**src/rtl/sp_fetch_ctrl_pkg.sv**
```systemverilog
// Shared types and constants for the SP instruction-fetch sequencer.
// Holds the FSM state encoding, default sizing, error codes and the fetch-address check.
package sp_pkg;

    typedef enum logic [2:0] {
        ST_IDLE,
        ST_FETCH,
        ST_WAIT_MEM,
        ST_ISSUE,
        ST_EXEC,
        ST_DONE,
        ST_ERR
    } sp_fc_state_t;

    localparam int SP_MAX_LATENCY = 10;
    localparam int SP_IMEM_DEPTH  = 1024;

    localparam logic [1:0] SP_ERR_NONE    = 2'd0;
    localparam logic [1:0] SP_ERR_RANGE   = 2'd1;
    localparam logic [1:0] SP_ERR_TIMEOUT = 2'd2;
    localparam logic [1:0] SP_ERR_PROTO   = 2'd3;

    // A fetch address is usable when word aligned and inside the ROM.
    function automatic logic sp_addr_ok(input logic [31:0] pc, input logic [31:0] depth);
        return (pc[1:0] == 2'b00) && ({2'b00, pc[31:2]} < depth);
    endfunction

endpackage

```
**src/rtl/sp_fetch_ctrl_if.sv**
```systemverilog
// Instruction-ROM and SP handshake bundle between the fetch sequencer and its environment.
// The master modport is the sequencer side; slave is the ROM/SP side.
interface sp_fetch_ctrl_if #(
    parameter int IMEM_DEPTH = 1024
);
    localparam int AW = $clog2(IMEM_DEPTH);

    logic          imem_re;
    logic [AW-1:0] imem_addr;
    logic [31:0]   imem_rdata;
    logic          sp_in_valid;
    logic [31:0]   sp_inst;
    logic          sp_out_valid;
    logic [31:0]   sp_inst_addr;

    modport master (
        output imem_re, imem_addr, sp_in_valid, sp_inst,
        input  imem_rdata, sp_out_valid, sp_inst_addr
    );

    modport slave (
        input  imem_re, imem_addr, sp_in_valid, sp_inst,
        output imem_rdata, sp_out_valid, sp_inst_addr
    );
endinterface

```
**src/rtl/sp_fetch_ctrl_watchdog.sv**
```systemverilog
// Execution-latency watchdog: counts enabled cycles since the last clear.
// o_expired is high during the last allowed cycle, so a miss in that cycle is a timeout.
module sp_watchdog
    import sp_pkg::*;
#(
    parameter int MAX_LATENCY = SP_MAX_LATENCY
) (
    input  logic clk,
    input  logic rst_n,
    input  logic i_clr,
    input  logic i_en,
    output logic o_expired
);
    localparam int CW = $clog2(MAX_LATENCY + 1);

    logic [CW-1:0] r_cnt;

    always_ff @(posedge clk or negedge rst_n) begin
        if (!rst_n) begin
            r_cnt <= '0;
        end else if (i_clr) begin
            r_cnt <= '0;
        end else if (i_en && (r_cnt != CW'(MAX_LATENCY))) begin
            r_cnt <= r_cnt + 1'b1;
        end
    end

    assign o_expired = i_en && (r_cnt == CW'(MAX_LATENCY - 1));

endmodule

```
**src/rtl/sp_fetch_ctrl.sv**
```systemverilog
// Instruction-fetch sequencer: reads the ROM at the SP program counter, issues one instruction
// at a time, waits for completion and tracks retired count and protocol/range/timeout errors.
module sp_fetch_ctrl
    import sp_pkg::*;
#(
    parameter int IMEM_DEPTH  = SP_IMEM_DEPTH,
    parameter int MAX_LATENCY = SP_MAX_LATENCY,
    parameter int CNT_W       = 16
) (
    input  logic             clk,
    input  logic             rst_n,
    input  logic             start,
    input  logic             abort,
    input  logic [CNT_W-1:0] inst_limit,
    sp_fetch_ctrl_if.master  bus,
    output logic             busy,
    output logic             done,
    output logic             timeout_err,
    output logic             proto_err,
    output logic             range_err,
    output logic [CNT_W-1:0] retired_cnt
);
    localparam int AW = $clog2(IMEM_DEPTH);

    sp_fc_state_t     r_state, w_next;
    logic [31:0]      r_pc;
    logic [CNT_W-1:0] r_limit, r_retired, w_retired_inc;
    logic             r_abort, r_timeout, r_proto, r_range;
    logic [31:0]      r_inst;
    logic             r_in_valid;
    logic             w_accept, w_clear, w_retire, w_expired, w_pc_ok, w_re;
    logic [1:0]       w_err;

    assign w_pc_ok       = sp_addr_ok(r_pc, 32'(IMEM_DEPTH));
    assign w_retired_inc = (&r_retired) ? r_retired : r_retired + 1'b1;

    sp_watchdog #(.MAX_LATENCY(MAX_LATENCY)) u_wdog (
        .clk       (clk),
        .rst_n     (rst_n),
        .i_clr     (r_state == ST_ISSUE),
        .i_en      (r_state == ST_EXEC),
        .o_expired (w_expired)
    );

    always_comb begin
        w_next   = r_state;
        w_accept = 1'b0;
        w_clear  = 1'b0;
        w_retire = 1'b0;
        w_err    = SP_ERR_NONE;
        case (r_state)
            ST_IDLE: begin
                if (start && !abort) begin
                    w_next   = ST_FETCH;
                    w_accept = 1'b1;
                end
            end
            ST_FETCH: begin
                if (abort) begin
                    w_next = ST_IDLE;
                end else if (!w_pc_ok) begin
                    w_next = ST_ERR;
                    w_err  = SP_ERR_RANGE;
                end else begin
                    w_next = ST_WAIT_MEM;
                end
            end
            ST_WAIT_MEM: w_next = abort ? ST_IDLE : ST_ISSUE;
            // The pulse is already on the wire in ISSUE, so abort here only gets latched.
            ST_ISSUE:    w_next = ST_EXEC;
            ST_EXEC: begin
                if (bus.sp_out_valid) begin
                    w_retire = 1'b1;
                    if (((r_limit != '0) && (w_retired_inc == r_limit)) || r_abort || abort)
                        w_next = ST_DONE;
                    else
                        w_next = ST_FETCH;
                end else if (w_expired) begin
                    w_next = ST_ERR;
                    w_err  = SP_ERR_TIMEOUT;
                end
            end
            ST_DONE: w_next = ST_IDLE;
            ST_ERR: begin
                if (abort) begin
                    w_next  = ST_IDLE;
                    w_clear = 1'b1;
                end else if (start) begin
                    w_next   = ST_FETCH;
                    w_accept = 1'b1;
                end
            end
            default: w_next = ST_IDLE;
        endcase
        // A completion outside EXEC overrides everything else.
        if (bus.sp_out_valid && (r_state != ST_EXEC)) begin
            w_next   = ST_ERR;
            w_err    = SP_ERR_PROTO;
            w_accept = 1'b0;
            w_clear  = 1'b0;
        end
    end

    always_ff @(posedge clk or negedge rst_n) begin
        if (!rst_n) begin
            r_state    <= ST_IDLE;
            r_pc       <= '0;
            r_limit    <= '0;
            r_retired  <= '0;
            r_abort    <= 1'b0;
            r_timeout  <= 1'b0;
            r_proto    <= 1'b0;
            r_range    <= 1'b0;
            r_inst     <= '0;
            r_in_valid <= 1'b0;
        end else begin
            r_state    <= w_next;
            r_in_valid <= (w_next == ST_ISSUE);
            if (w_accept) begin
                r_limit   <= inst_limit;
                r_retired <= '0;
                r_abort   <= 1'b0;
            end else begin
                if (w_retire)
                    r_retired <= w_retired_inc;
                if (abort && ((r_state == ST_ISSUE) || (r_state == ST_EXEC)))
                    r_abort <= 1'b1;
            end
            if (w_accept || w_clear) begin
                r_timeout <= 1'b0;
                r_proto   <= 1'b0;
                r_range   <= 1'b0;
            end else begin
                if (w_err == SP_ERR_TIMEOUT) r_timeout <= 1'b1;
                if (w_err == SP_ERR_PROTO)   r_proto   <= 1'b1;
                if (w_err == SP_ERR_RANGE)   r_range   <= 1'b1;
            end
            if (w_retire)
                r_pc <= bus.sp_inst_addr;
            if (r_state == ST_WAIT_MEM)
                r_inst <= bus.imem_rdata;
        end
    end

    assign w_re            = (r_state == ST_FETCH) && w_pc_ok;
    assign bus.imem_re     = w_re;
    assign bus.imem_addr   = w_re ? r_pc[AW+1:2] : '0;
    assign bus.sp_in_valid = r_in_valid;
    assign bus.sp_inst     = r_inst;

    assign busy        = (r_state != ST_IDLE) && (r_state != ST_ERR);
    assign done        = (r_state == ST_DONE);
    assign timeout_err = r_timeout;
    assign proto_err   = r_proto;
    assign range_err   = r_range;
    assign retired_cnt = r_retired;

endmodule

```
**src/flat_wrapper.sv**
```systemverilog
// flat-port wrapper written by rule: the top's interface ports become plain ports
module sp_fetch_ctrl_flat import sp_pkg::*;
#(
    parameter int IMEM_DEPTH  = SP_IMEM_DEPTH,
    parameter int MAX_LATENCY = SP_MAX_LATENCY,
    parameter int CNT_W       = 16
)
  (clk, rst_n, start, abort, inst_limit, busy, done, timeout_err, proto_err, range_err, retired_cnt, bus_imem_re, bus_imem_addr, bus_sp_in_valid, bus_sp_inst, bus_imem_rdata, bus_sp_out_valid, bus_sp_inst_addr);
  sp_fetch_ctrl_if #(.IMEM_DEPTH(IMEM_DEPTH)) bus_i ();
  input  logic clk;
  input  logic rst_n;
  input  logic start;
  input  logic abort;
  input  logic [CNT_W-1:0] inst_limit;
  output logic busy;
  output logic done;
  output logic timeout_err;
  output logic proto_err;
  output logic range_err;
  output logic [CNT_W-1:0] retired_cnt;
  output wire logic [$bits(bus_i.imem_re)-1:0] bus_imem_re;
  output wire logic [$bits(bus_i.imem_addr)-1:0] bus_imem_addr;
  output wire logic [$bits(bus_i.sp_in_valid)-1:0] bus_sp_in_valid;
  output wire logic [$bits(bus_i.sp_inst)-1:0] bus_sp_inst;
  input wire logic [$bits(bus_i.imem_rdata)-1:0] bus_imem_rdata;
  input wire logic [$bits(bus_i.sp_out_valid)-1:0] bus_sp_out_valid;
  input wire logic [$bits(bus_i.sp_inst_addr)-1:0] bus_sp_inst_addr;
  assign bus_imem_re = bus_i.imem_re;
  assign bus_imem_addr = bus_i.imem_addr;
  assign bus_sp_in_valid = bus_i.sp_in_valid;
  assign bus_sp_inst = bus_i.sp_inst;
  assign bus_i.imem_rdata = bus_imem_rdata;
  assign bus_i.sp_out_valid = bus_sp_out_valid;
  assign bus_i.sp_inst_addr = bus_sp_inst_addr;
  sp_fetch_ctrl #(.IMEM_DEPTH(IMEM_DEPTH), .MAX_LATENCY(MAX_LATENCY), .CNT_W(CNT_W)) u_core (.clk(clk), .rst_n(rst_n), .start(start), .abort(abort), .inst_limit(inst_limit), .bus(bus_i), .busy(busy), .done(done), .timeout_err(timeout_err), .proto_err(proto_err), .range_err(range_err), .retired_cnt(retired_cnt));
endmodule
```
**config.mk**
```make
export PLATFORM = asap7
export DESIGN_NAME = sp_fetch_ctrl_flat
export DESIGN_NICKNAME = d
export VERILOG_FILES = /design/src/rtl/sp_fetch_ctrl_pkg.sv /design/src/rtl/sp_fetch_ctrl_if.sv /design/src/rtl/sp_fetch_ctrl_watchdog.sv /design/src/rtl/sp_fetch_ctrl.sv /design/src/flat_wrapper.sv
export SDC_FILE = /design/constraint.sdc
export NUM_CORES = 1
export LEC_CHECK = 0
export BUFFER_PORTS_ARGS = -buffer_cell BUFx4_ASAP7_75t_R
export CAP_MARGIN = 20
export CORE_UTILIZATION = 30
export CORNER = TC
export DETAILED_ROUTE_END_ITERATION = 6
export HOLD_SLACK_MARGIN = 8.0
export PLACE_DENSITY = 0.47
export SYNTH_ARGS = -nofsm -noshare
export SYNTH_HDL_FRONTEND = slang
export SYNTH_SLANG_ARGS = --single-unit
```
**constraint.sdc**
```tcl
# times in ps, capacitances in fF
create_clock -name clk -period 380 [get_ports clk]
set_input_delay 38 -clock clk [delete_from_list [all_inputs] [get_ports clk]]
set_output_delay 38 -clock clk [all_outputs]
set_load 1 [all_outputs]
```
==> qor.yml, run 1 <==
outcome:
  status: "finished, violations left"
  failed_checks: "negative setup slack"
yosys:
  synth_top_area_cell: "DFFASRHQNx1"
  synth_cells: 580
  ys_types: 36
  postSynthAreaPerCell_um2: 0.142
  ys.flop_type: "DFFASRHQNx1"
  ys_seq_area_frac: 0.496
  yosysTopAreaCellShare: 0.496
  yosysWarningCount: 1
  synth_seq_cells: 108
  async_reset_ff_frac: 1.00
  synthTopCellsByArea: "DFFASRHQNx1 50%, AO21x1 10%, NOR2x1 9.8%"
  syn_area_um2: 82.6
timing:
  finalHoldViolCount: 0
  setup_violations: 3
  fin_ws_ps: -0.171
  timing.final.crit_period_ps: 380
  slew_violations: 0
  fin_crit_sh: 1.00
  max_slew_margin: 0.420
  worst_slew_pin_slew_ps: 186
  rsz0062_at_grt: "yes"
  whs_ps: 12.4
  fin_worst_skew_ps: 6.70
  fmax_ghz: 2.63
global_route:
  overflow: 0
  grt_max_degree: 65
  grt_use_m4: 0.0202
  grt_pass1_wl_um: 3360
  grt_pass1_vias: 6800
  track_usage: 0.0754
  use_m3: 0.160
  m2_usage: 0.165
  grt.busiest_layer: "M2"
placement:
  port_buffers: 149
  dp_hpwl_um: 1550
  place.gp.congestion: 0.541
  place_area_um2: 105
power_and_ir_drop:
  combPwrFrac: 0.506
  netSwitchingPower_mw: 0.644
  seq_power_share: 0.383
  swShare: 0.370
  internal-power_mw: 1.10
  leakage_nw: 89.5
  max-vdd-ir-drop_mv: 6.62
  p_per_area_nw_per_um2: 14600
  power_frac_clock: 0.111
floorplan:
  rows: 61
  die_w_um: 18.6
  start_util: 0.304
  core_area_um2: 272
  die_area_um2: 346
  io_pins: 150
  die_y_um: 18.6
critical_path:
  max_stage_delay_ps: 65
  path_cells: "AND4x1, AND5x1, AND3x1, AND4x2, NAND2x2, NOR2x1, BUFx4f"
  crit_family: "simple AND/OR/NAND/NOR gates"
  required_ps: 342
  cp-end-kind: "output pin"
  critical_path_class: "flop to output pin"
  cp-start-kind: "flop"
  arrival_ps: 342
  timing.critical_path.buf_inv: 1
  worst_path_max_delay_cell: "DFFASRHQNx1"
  crit_fanout: 6
finish:
  antennaDiodeCount: 0
  fin_nets: 1087
  drive_gt1_frac: 0.423
  final_cell_area_um2: 120
  nFillCells: 1440
  syn_to_final_growth_pct: 44.9
route:
  wl_um: 2120
  drc: 0
  via_per_inst: 6.01
  dr.pass1.iters: 3
  wl_per_cell_um: 1.87
  drt_iter0_drc: 123
  postRouteAntennaNets: 0
  vias: 6787
clock_network:
  clk_path_buf_depth: 2
  htreeDepth: 3
  ctsRootBufferMaster: "BUFx4"
  clock_latency_ps: 70
  clkSinkCount: 108
  clk_pin_slew_ps: 36
  cts_tree: "done"
  cts_inserted_buffers: 9
job:
  maxCapViolations: 0
worst_hold_path:
  hold_class: "primary input to async pin"
[worst reg2reg max path, stage by stage (launching register included)]
cell	delay [ps]
DFFASRHQNx1	75
OR4x2	55
OR3x2	48
OR5x1	50
AND2x2	24
XOR2x2	33
AND4x1	32
AO31x2	22
[synth_stat cells, types with 2 or more instances]
| master | instances |
|---|---|
| AND3x1 | 15 |
| OR4x1 | 6 |
| AOI21x1 | 4 |
| OR4x2 | 4 |
| BUFx2 | 24 |
| OA21x2 | 14 |
| AO32x1 | 6 |
| AND4x1 | 11 |
| OA211x2 | 8 |
| AND3x2 | 2 |
| XNOR2x2 | 7 |
| NOR2x1 | 93 |
| BUFx6f | 4 |
| BUFx4f | 3 |
| AND2x2 | 18 |
| DFFASRHQNx1 | 108 |
| OAI21x1 | 14 |
| OR5x1 | 5 |
| AO21x1 | 99 |
| OR2x2 | 7 |
| NOR3x1 | 2 |
| NAND2x1 | 13 |
| XOR2x2 | 6 |
| OAI22x1 | 3 |
| INVx1 | 72 |
| OR3x1 | 19 |
| AND5x1 | 4 |
[path summary, 6_finish.rpt]
check | startpoint | end | slack (ps) | depth (start not counted)
hold / removal | rst_n | u_core.bus.sp_inst[22]$_DFFE_PN0P_ | 12 | 3
max in group asynchronous | rst_n | u_core.range_err$_DFFE_PN0P_ | 241 | 4
min in group clk | abort | u_core.range_err$_DFFE_PN0P_ | 19 | 4
hold reg to reg | u_core.range_err$_DFFE_PN0P_ | u_core.range_err$_DFFE_PN0P_ | 56 | 1
setup reg to reg | u_core.retired_cnt[11]$_DFFE_PN0P_ | u_core.r_state[2]$_DFF_PN0_ | 27 | 7
setup / recovery | u_core.r_pc[27]$_DFFE_PN0P_ | bus_imem_addr[3] | -0.2 | 7
[logic make-up (layout without fill, tap and decap cells)]
group           Yosys count  in the layout  synth area share
simple gates            201            202             0.223
compound gates          152            152             0.181
flops                   108            108             0.496
buf+inv                 105            424            0.0748
xor+xnor                 13             13            0.0252
other cells               1            108          0.000529
[per-stage QoR]
stage / TNS [ps] / total power [mW] / setup WS (ps) / utilization / cells
2_1_floorplan: 0 / 1.29 / 19.6 / - / 687
3_3_place_gp: 0 / 1.52 / 34.8 / 0.387 / 947
3_5_place_dp: 0 / 1.53 / 31.6 / 0.387 / 947
4_1_cts: -62.6 / 1.76 / -8.53 / 0.440 / 1128
5_1_grt: -142 / 1.81 / -16.5 / 0.440 / 1129
6_report: -0.254 / 1.74 / -0.171 / 0.440 / 1129
[power by group through the flow]
stage	clock, mW	sequential [mW]	combinational, mW
2_1_floorplan	0	0.664	0.627
3_3_place_gp	0	0.684	0.838
3_5_place_dp	0	0.684	0.842
4_1_cts	0.199	0.669	0.887
5_1_grt	0.208	0.679	0.928
6_report	0.193	0.668	0.881
[flip-flops by register name, indices dropped and copies added, names as in the netlist, 3 cells and up]
register / count
u_core.r_state: 3
u_core.r_pc: 32
u_core.retired_cnt: 16
u_core.u_wdog.r_cnt: 4
u_core.r_limit: 16
u_core.bus.sp_inst: 32
[final cells by class]
type | instances | area [um^2] | share of cell area
Timing Repair Buffer | 336 | 29.7 | 0.248
Tie cell | 108 | 4.72 | 0.0394
Tap cell | 122 | 3.56 | 0.0297
Inverter | 72 | 3.16 | 0.0264
Sequential cell | 108 | 40.9 | 0.342
Clock inverter | 6 | 0.831 | 0.00694
Multi-Input combinational cell | 367 | 35.7 | 0.298
Clock buffer | 10 | 1.12 | 0.00938
[repair_timing]
item                       CTS  global route
setup buffers                6             0
resized for setup           15             1
setup endpoints to repair   11            11
hold buffers               158             1
cloned                       1             0
hold endpoints to repair   120             1
pin swaps                   11             6
[metal layers]
layer / up-vias / wire (um)
M4: 107 / 122
M6: 0 / 0
M2: 3712 / 820
M7: - / 0
M3: 303 / 1080
M5: 0 / 97
M1: 2665 / -
[layout by cell type, fill, tap and decap left out, drive strengths merged]
| cell | n |
|---|---|
| BUF | 346 |
| DFFASRHQN | 108 |
| TIEHI | 108 |
| AO21 | 99 |
| NOR2 | 93 |
| INV | 77 |
| OR3 | 20 |
| AND2 | 18 |
| AND3 | 17 |
| OAI21 | 14 |
| OA21 | 14 |
| NAND2 | 14 |
| AND4 | 12 |
| OR4 | 10 |
| OA211 | 8 |
| OR2 | 7 |
| XNOR2 | 7 |
| XOR2 | 6 |
| AO32 | 6 |
| OR5 | 5 |
| AND5 | 4 |
| AOI21 | 4 |
| OAI22 | 3 |
| NOR3 | 2 |
| AOI211 | 1 |
| AO22 | 1 |
| OA33 | 1 |
| AO31 | 1 |
| CKINVDC | 1 |
(Power assumes the default switching activity.)
==> run 2, diff against run 1 <==
- CAP_MARGIN: 20 -> 0
- CELL_PAD_IN_SITES_DETAIL_PLACEMENT: default -> 1
- CELL_PAD_IN_SITES_GLOBAL_PLACEMENT: default -> 1
- PLACE_DENSITY: 0.47 -> 0.57
==> run 2 against run 1 <==
Core utilization grew 0.56 points. Sequential power is 1% higher. Combinational power increased by 0.7%. Setup slack worse by 11 ps. Final area up 1.3%. Fmax down 2.7%. The flow still finishes with violations (negative setup slack). First-iteration DRC count increased by 63%. Non-clock buffer count rose by 3. Clock-buffer cell count fell by 1. Die area unchanged.
==> qor.yml, run 2 (synthesized netlist as in run 1, its figures left out) <==
finish:
  nFillCells: 1839
  fin_nets: 1089
  layout_common_cells: "159 x BUFx2, 147 x BUFx4, 108 x DFFASRHQNx1, 108 x TIEHIx1, 99 x AO21x1"
  drive_gt1_frac: 0.434
  antennaDiodeCount: 0
  final_common_cell: "BUFx2"
  syn_to_final_growth_pct: 46.8
timing:
  fin_ws_ps: -10.9
  fin_crit_sh: 1.03
  finalHoldViolCount: 0
  slew_violations: 0
  max_slew_margin: 0.530
  fmax_ghz: 2.56
  fin_worst_skew_ps: 7.03
  timing.final.crit_period_ps: 391
  setup_violations: 11
  rsz0062_at_grt: "yes"
  worst_slew_pin_slew_ps: 150
global_route:
  grt_max_degree: 67
  use_m3: 0.172
  overflow: 0
  grt_pass1_vias: 7189
  track_usage: 0.0806
  m2_usage: 0.171
  grt_use_m4: 0.0216
  grt_pass1_wl_um: 3600
  grt.busiest_layer: "M3"
clock_network:
  cts_inserted_buffers: 9
  ctsRootBufferMaster: "BUFx4"
  clock_latency_ps: 72
  clkSinkCount: 108
  htreeDepth: 3
  clk_path_buf_depth: 2
  clk_pin_slew_ps: 40
  cts_tree: "done"
critical_path:
  cp-end-kind: "output pin"
  cp-start-kind: "flop"
  path_cells: "AND4x1, AND5x1, AND3x1, AND4x2, NAND2x2, BUFx6f, NOR2x2, BUFx6f"
  arrival_ps: 353
  critical_path_class: "flop to output pin"
  worst_path_max_delay_cell: "DFFASRHQNx1"
  path_common_cell: "BUFx6f"
  required_ps: 342
  ff2ff_setup_slack_ps: 23
  rr_worst_depth: 8
  max_stage_delay_ps: 67
  crit_fanout: 7
floorplan:
  die_area_um2: 346
  start_util: 0.304
  rows: 61
  die_y_um: 18.6
  io_pins: 150
  die_w_um: 18.6
  core_area_um2: 272
power_and_ir_drop:
  seq_power_share: 0.385
  max-vdd-ir-drop_mv: 5.37
  internal-power_mw: 1.09
  power.total_mw: 1.76
  combPwrFrac: 0.504
  swShare: 0.379
  leakage_nw: 92.4
  netSwitchingPower_mw: 0.666
  power_frac_clock: 0.111
  p_per_area_nw_per_um2: 14500
placement:
  place.gp.congestion: 0.539
  port_buffers: 149
  place_ws_ps: 29.3
  dp_hpwl_um: 1640
route:
  vias: 6953
  wl_m4_um: 164
  wl_m3_um: 1150
  wl_m2_um: 830
  postRouteAntennaNets: 0
  wl_per_cell_um: 2.00
  wl_um: 2260
  drt_iter0_drc: 201
  dr.pass1.iters: 4
  via_per_inst: 6.15
  drc: 0
job:
  maxCapViolations: 0
outcome:
  failed_checks: "negative setup slack"
  status: "finished, violations left"
worst_hold_path:
  hold_class: "primary input to async pin"
## run 2: cell count changes in the layout (fill, tap and decap cells not counted), sizes merged
cell,delta
CKINVDC,+2
BUF,+2
NAND2,-1
INV,-1
## run 2: power by group through the flow
stage | clock network, mW | logic [mW] | registers [mW]
final | 0.196 | 0.887 | 0.676
after global routing | 0.209 | 0.934 | 0.688
after CTS | 0.200 | 0.894 | 0.678
after detailed placement | 0 | 0.853 | 0.685
after global placement | 0 | 0.845 | 0.681
after floorplan | 0 | 0.627 | 0.664
## run 2: cell type report
| class | instances | area, um^2 | area share |
|---|---|---|---|
| clock inverters | 7 | 1.46 | 0.0120 |
| multi-input cells | 366 | 36.1 | 0.298 |
| flip-flops and latches | 108 | 40.9 | 0.338 |
| tie cells | 108 | 4.72 | 0.0390 |
| inverters | 72 | 3.16 | 0.0261 |
| clock buffers | 9 | 0.919 | 0.00757 |
| repair buffers | 339 | 30.4 | 0.251 |
| well taps | 122 | 3.56 | 0.0293 |
## run 2: worst max-delay path: cells and delay by family, from the launching register on
family                 cells  cell delay (ps)
buffers and inverters      2               43
flip-flops                 1               67
AND/OR/NAND/NOR            6              163
## run 2: final timing paths
check,endpoint,startpoint
max in group asynchronous,u_core.retired_cnt[0]$_DFFE_PN0P_,rst_n
max,bus_imem_addr[8],u_core.r_pc[27]$_DFFE_PN0P_
max reg2reg,u_core.r_state[2]$_DFF_PN0_,u_core.retired_cnt[2]$_DFFE_PN0P_
min reg2reg,u_core.range_err$_DFFE_PN0P_,u_core.range_err$_DFFE_PN0P_
min in group clk,u_core.range_err$_DFFE_PN0P_,abort
min,u_core.r_pc[24]$_DFFE_PN0P_,rst_n
## run 2: stage by stage
stage          instances  instance area (um^2)  TNS, ps  hold WS (ps)   util
6_report            1131                   121    -69.0          13.5  0.446
3_3_place_gp         948                   105        0          58.6  0.387
5_1_grt             1131                   121     -216          12.3  0.446
2_1_floorplan        687                  87.3        0          16.8      -
3_5_place_dp         948                   105        0          58.9  0.387
4_1_cts             1129                   121    -90.2          8.36  0.445
## run 2: repair_timing
item / in CTS / in global routing
pin swaps: 3 / 1
hold endpoints to repair: 138 / 2
endpoints found under the setup margin: 11 / 11
gates resized for setup: 34 / 0
setup buffers: 8 / 0
hold buffers: 157 / 2
## run 2: routing by layer
| layer | up-vias | part of all wire |
|---|---|---|
| M1 | 2668 | - |
| M2 | 3836 | 0.37 |
| M3 | 337 | 0.51 |
| M4 | 112 | 0.073 |
| M5 | 0 | 0.051 |
| M6 | 0 | 0 |
| M7 | - | 0 |
==> run 3, diff against run 2 <==
==> constraint.sdc (replaced) <==
# times in ps, capacitances in fF
create_clock -name clk -period 380 [get_ports clk]
set_input_delay 38 -clock clk [delete_from_list [all_inputs] [get_ports clk]]
set_output_delay 38 -clock clk [all_outputs]
set_load 2 [all_outputs]
==> run 3 against run 2 <==
The flow still finishes with violations (negative setup slack). Largest power group unchanged. Worst hold slack got worse by 0.40 ps. Power rose by 0.67%. Clock power fell by 8%. Register-to-register slack barely moved. Sequential cell count did not move. Clock skew fell by 0.83 ps. Critical endpoint unchanged. Core utilization fell by 0.32 points. Final cell count fell by 0.18%. Die area did not move. Non-clock buffer count fell by 2. First-iteration DRC count fell by 25%. Final area fell by 0.72%.
==> qor.yml, run 3 (synthesized netlist as in run 1, its figures left out) <==
timing:
  fin_ws_ps: -5.87
  finalHoldViolCount: 0
  fin_crit_sh: 1.02
  setup_violations: 7
  slew_violations: 0
  timing.final.crit_period_ps: 386
  timing.setup.tns_ps: -28.5
  worst_slew_pin_slew_ps: 155
  fin_worst_skew_ps: 6.20
  fmax_ghz: 2.59
  max_slew_margin: 0.514
  rsz0062_at_grt: "yes"
route:
  wl_m4_um: 128
  wl_per_cell_um: 1.98
  maxUsedRoutingLayer: "M5"
  via_per_inst: 6.10
  vias: 6890
  wl_um: 2240
  dr.pass1.iters: 4
  wl_m3_um: 1140
  drc: 0
  wl_m2_um: 863
  postRouteAntennaNets: 0
  drt_iter0_drc: 151
power_and_ir_drop:
  p_per_area_nw_per_um2: 14700
  max-vdd-ir-drop_mv: 5.22
  leakage_nw: 91.8
placement:
  dp_hpwl_um: 1620
  place.gp.congestion: 0.539
  port_buffers: 149
critical_path:
  crit_family: "simple AND/OR/NAND/NOR gates"
  required_ps: 342
  worst_path_max_delay_cell: "DFFASRHQNx1"
  arrival_ps: 348
  crit_fanout: 7
  cp-end-kind: "output pin"
  max_stage_delay_ps: 65
  critical_path_class: "flop to output pin"
  path_common_cell: "BUFx6f"
  cp-start-kind: "flop"
  timing.critical_path.buf_inv: 2
  path_cells: "AND4x1, AND5x1, AND3x1, AND4x2, NAND2x2, BUFx6f, NOR2x2, BUFx6f"
floorplan:
  core_area_um2: 272
  io_pins: 150
  rows: 61
  die_y_um: 18.6
  die_w_um: 18.6
  die_area_um2: 346
  start_util: 0.304
global_route:
  overflow: 0
  track_usage: 0.0787
  grt_pass1_vias: 6953
  grt_pass1_wl_um: 3490
  grt_max_degree: 67
finish:
  final_common_cell: "BUFx2"
  postLayoutCoreUtil: 0.442
  drive_gt1_frac: 0.433
  syn_to_final_growth_pct: 45.7
  antennaDiodeCount: 0
  layout_common_cells: "158 x BUFx2, 147 x BUFx4, 108 x DFFASRHQNx1, 108 x TIEHIx1, 99 x AO21x1"
  fin_nets: 1087
  nFillCells: 1813
job:
  maxCapViolations: 0
clock_network:
  cts_tree: "done"
  clkSinkCount: 108
  cts_inserted_buffers: 9
  htreeDepth: 3
  clk_path_buf_depth: 2
  clock_latency_ps: 69
  clk_pin_slew_ps: 32
  ctsRootBufferMaster: "BUFx4"
worst_hold_path:
  hold_class: "primary input to flop"
outcome:
  failed_checks: "negative setup slack"
  status: "finished, violations left"
[run 3: report_power, final]
group / leakage [nW] / switching (mW) / internal (mW)
Sequential: 18.1 / 0.142 / 0.536
Clock: 2.00 / 0.121 / 0.0609
Combinational: 71.7 / 0.415 / 0.497
[run 3: per-stage QoR]
stage	worst slack (ps)	hold slack [ps]	cell area (um^2)	instances	power (mW)
floorplan	19.6	16.8	87.3	687	1.32
global placement	30.2	58.7	105	947	1.55
detailed placement	25.0	58.1	105	947	1.56
CTS	-7.26	8.06	120	1123	1.78
global route	-19.5	8.26	120	1129	1.84
finish	-5.87	13.1	120	1129	1.77
[run 3: final timing paths]
kind	startpoint	endpoint	slack [ps]	cells after the start
max	u_core.r_pc[28]$_DFFE_PN0P_	bus_imem_addr[8]	-6	8
min	bus_sp_inst_addr[0]	u_core.r_pc[0]$_DFFE_PN0P_	13	3
max reg2reg	u_core.retired_cnt[2]$_DFFE_PN0P_	u_core.r_state[2]$_DFF_PN0_	23	8
min reg2reg	u_core.timeout_err$_DFFE_PN0P_	u_core.timeout_err$_DFFE_PN0P_	57	1
max in group asynchronous	rst_n	u_core.r_pc[2]$_DFFE_PN0P_	259	4
min in group asynchronous	rst_n	u_core.r_pc[16]$_DFFE_PN0P_	14	3
[run 3: layout make-up]
| class | instances | area [um^2] | share of cell area |
|---|---|---|---|
| Inverter | 72 | 3.16 | 0.0263 |
| Timing Repair Buffer | 337 | 30.2 | 0.251 |
| Tap cell | 122 | 3.56 | 0.0295 |
| Multi-Input combinational cell | 366 | 36.1 | 0.300 |
| Sequential cell | 108 | 40.9 | 0.340 |
| Tie cell | 108 | 4.72 | 0.0392 |
| Clock inverter | 6 | 0.569 | 0.00472 |
| Clock buffer | 10 | 1.09 | 0.00908 |
[run 3: repair_timing]
action                                  in CTS  in global routing
pin swaps                                    3                  1
hold buffers                               152                  6
setup buffers                                8                  0
resized for setup                           33                  2
endpoints found under the hold margin      139                  6
endpoints found under the setup margin      11                 11
[run 3: worst reg2reg max path: stages, from the launching register on]
cell,delay [ps]
DFFASRHQNx1,67
BUFx3,30
OR3x1,47
OR2x2,39
OA21x2,29
AO21x1,28
XNOR2x2,32
AND5x1,43
AO31x2,23
[run 3: routing by layer]
metal,track usage,vias up
M7,0,-
M6,0,0
M2,0.170,3823
M1,-,2664
M5,0.0268,0
M3,0.167,289
M4,0.0199,114
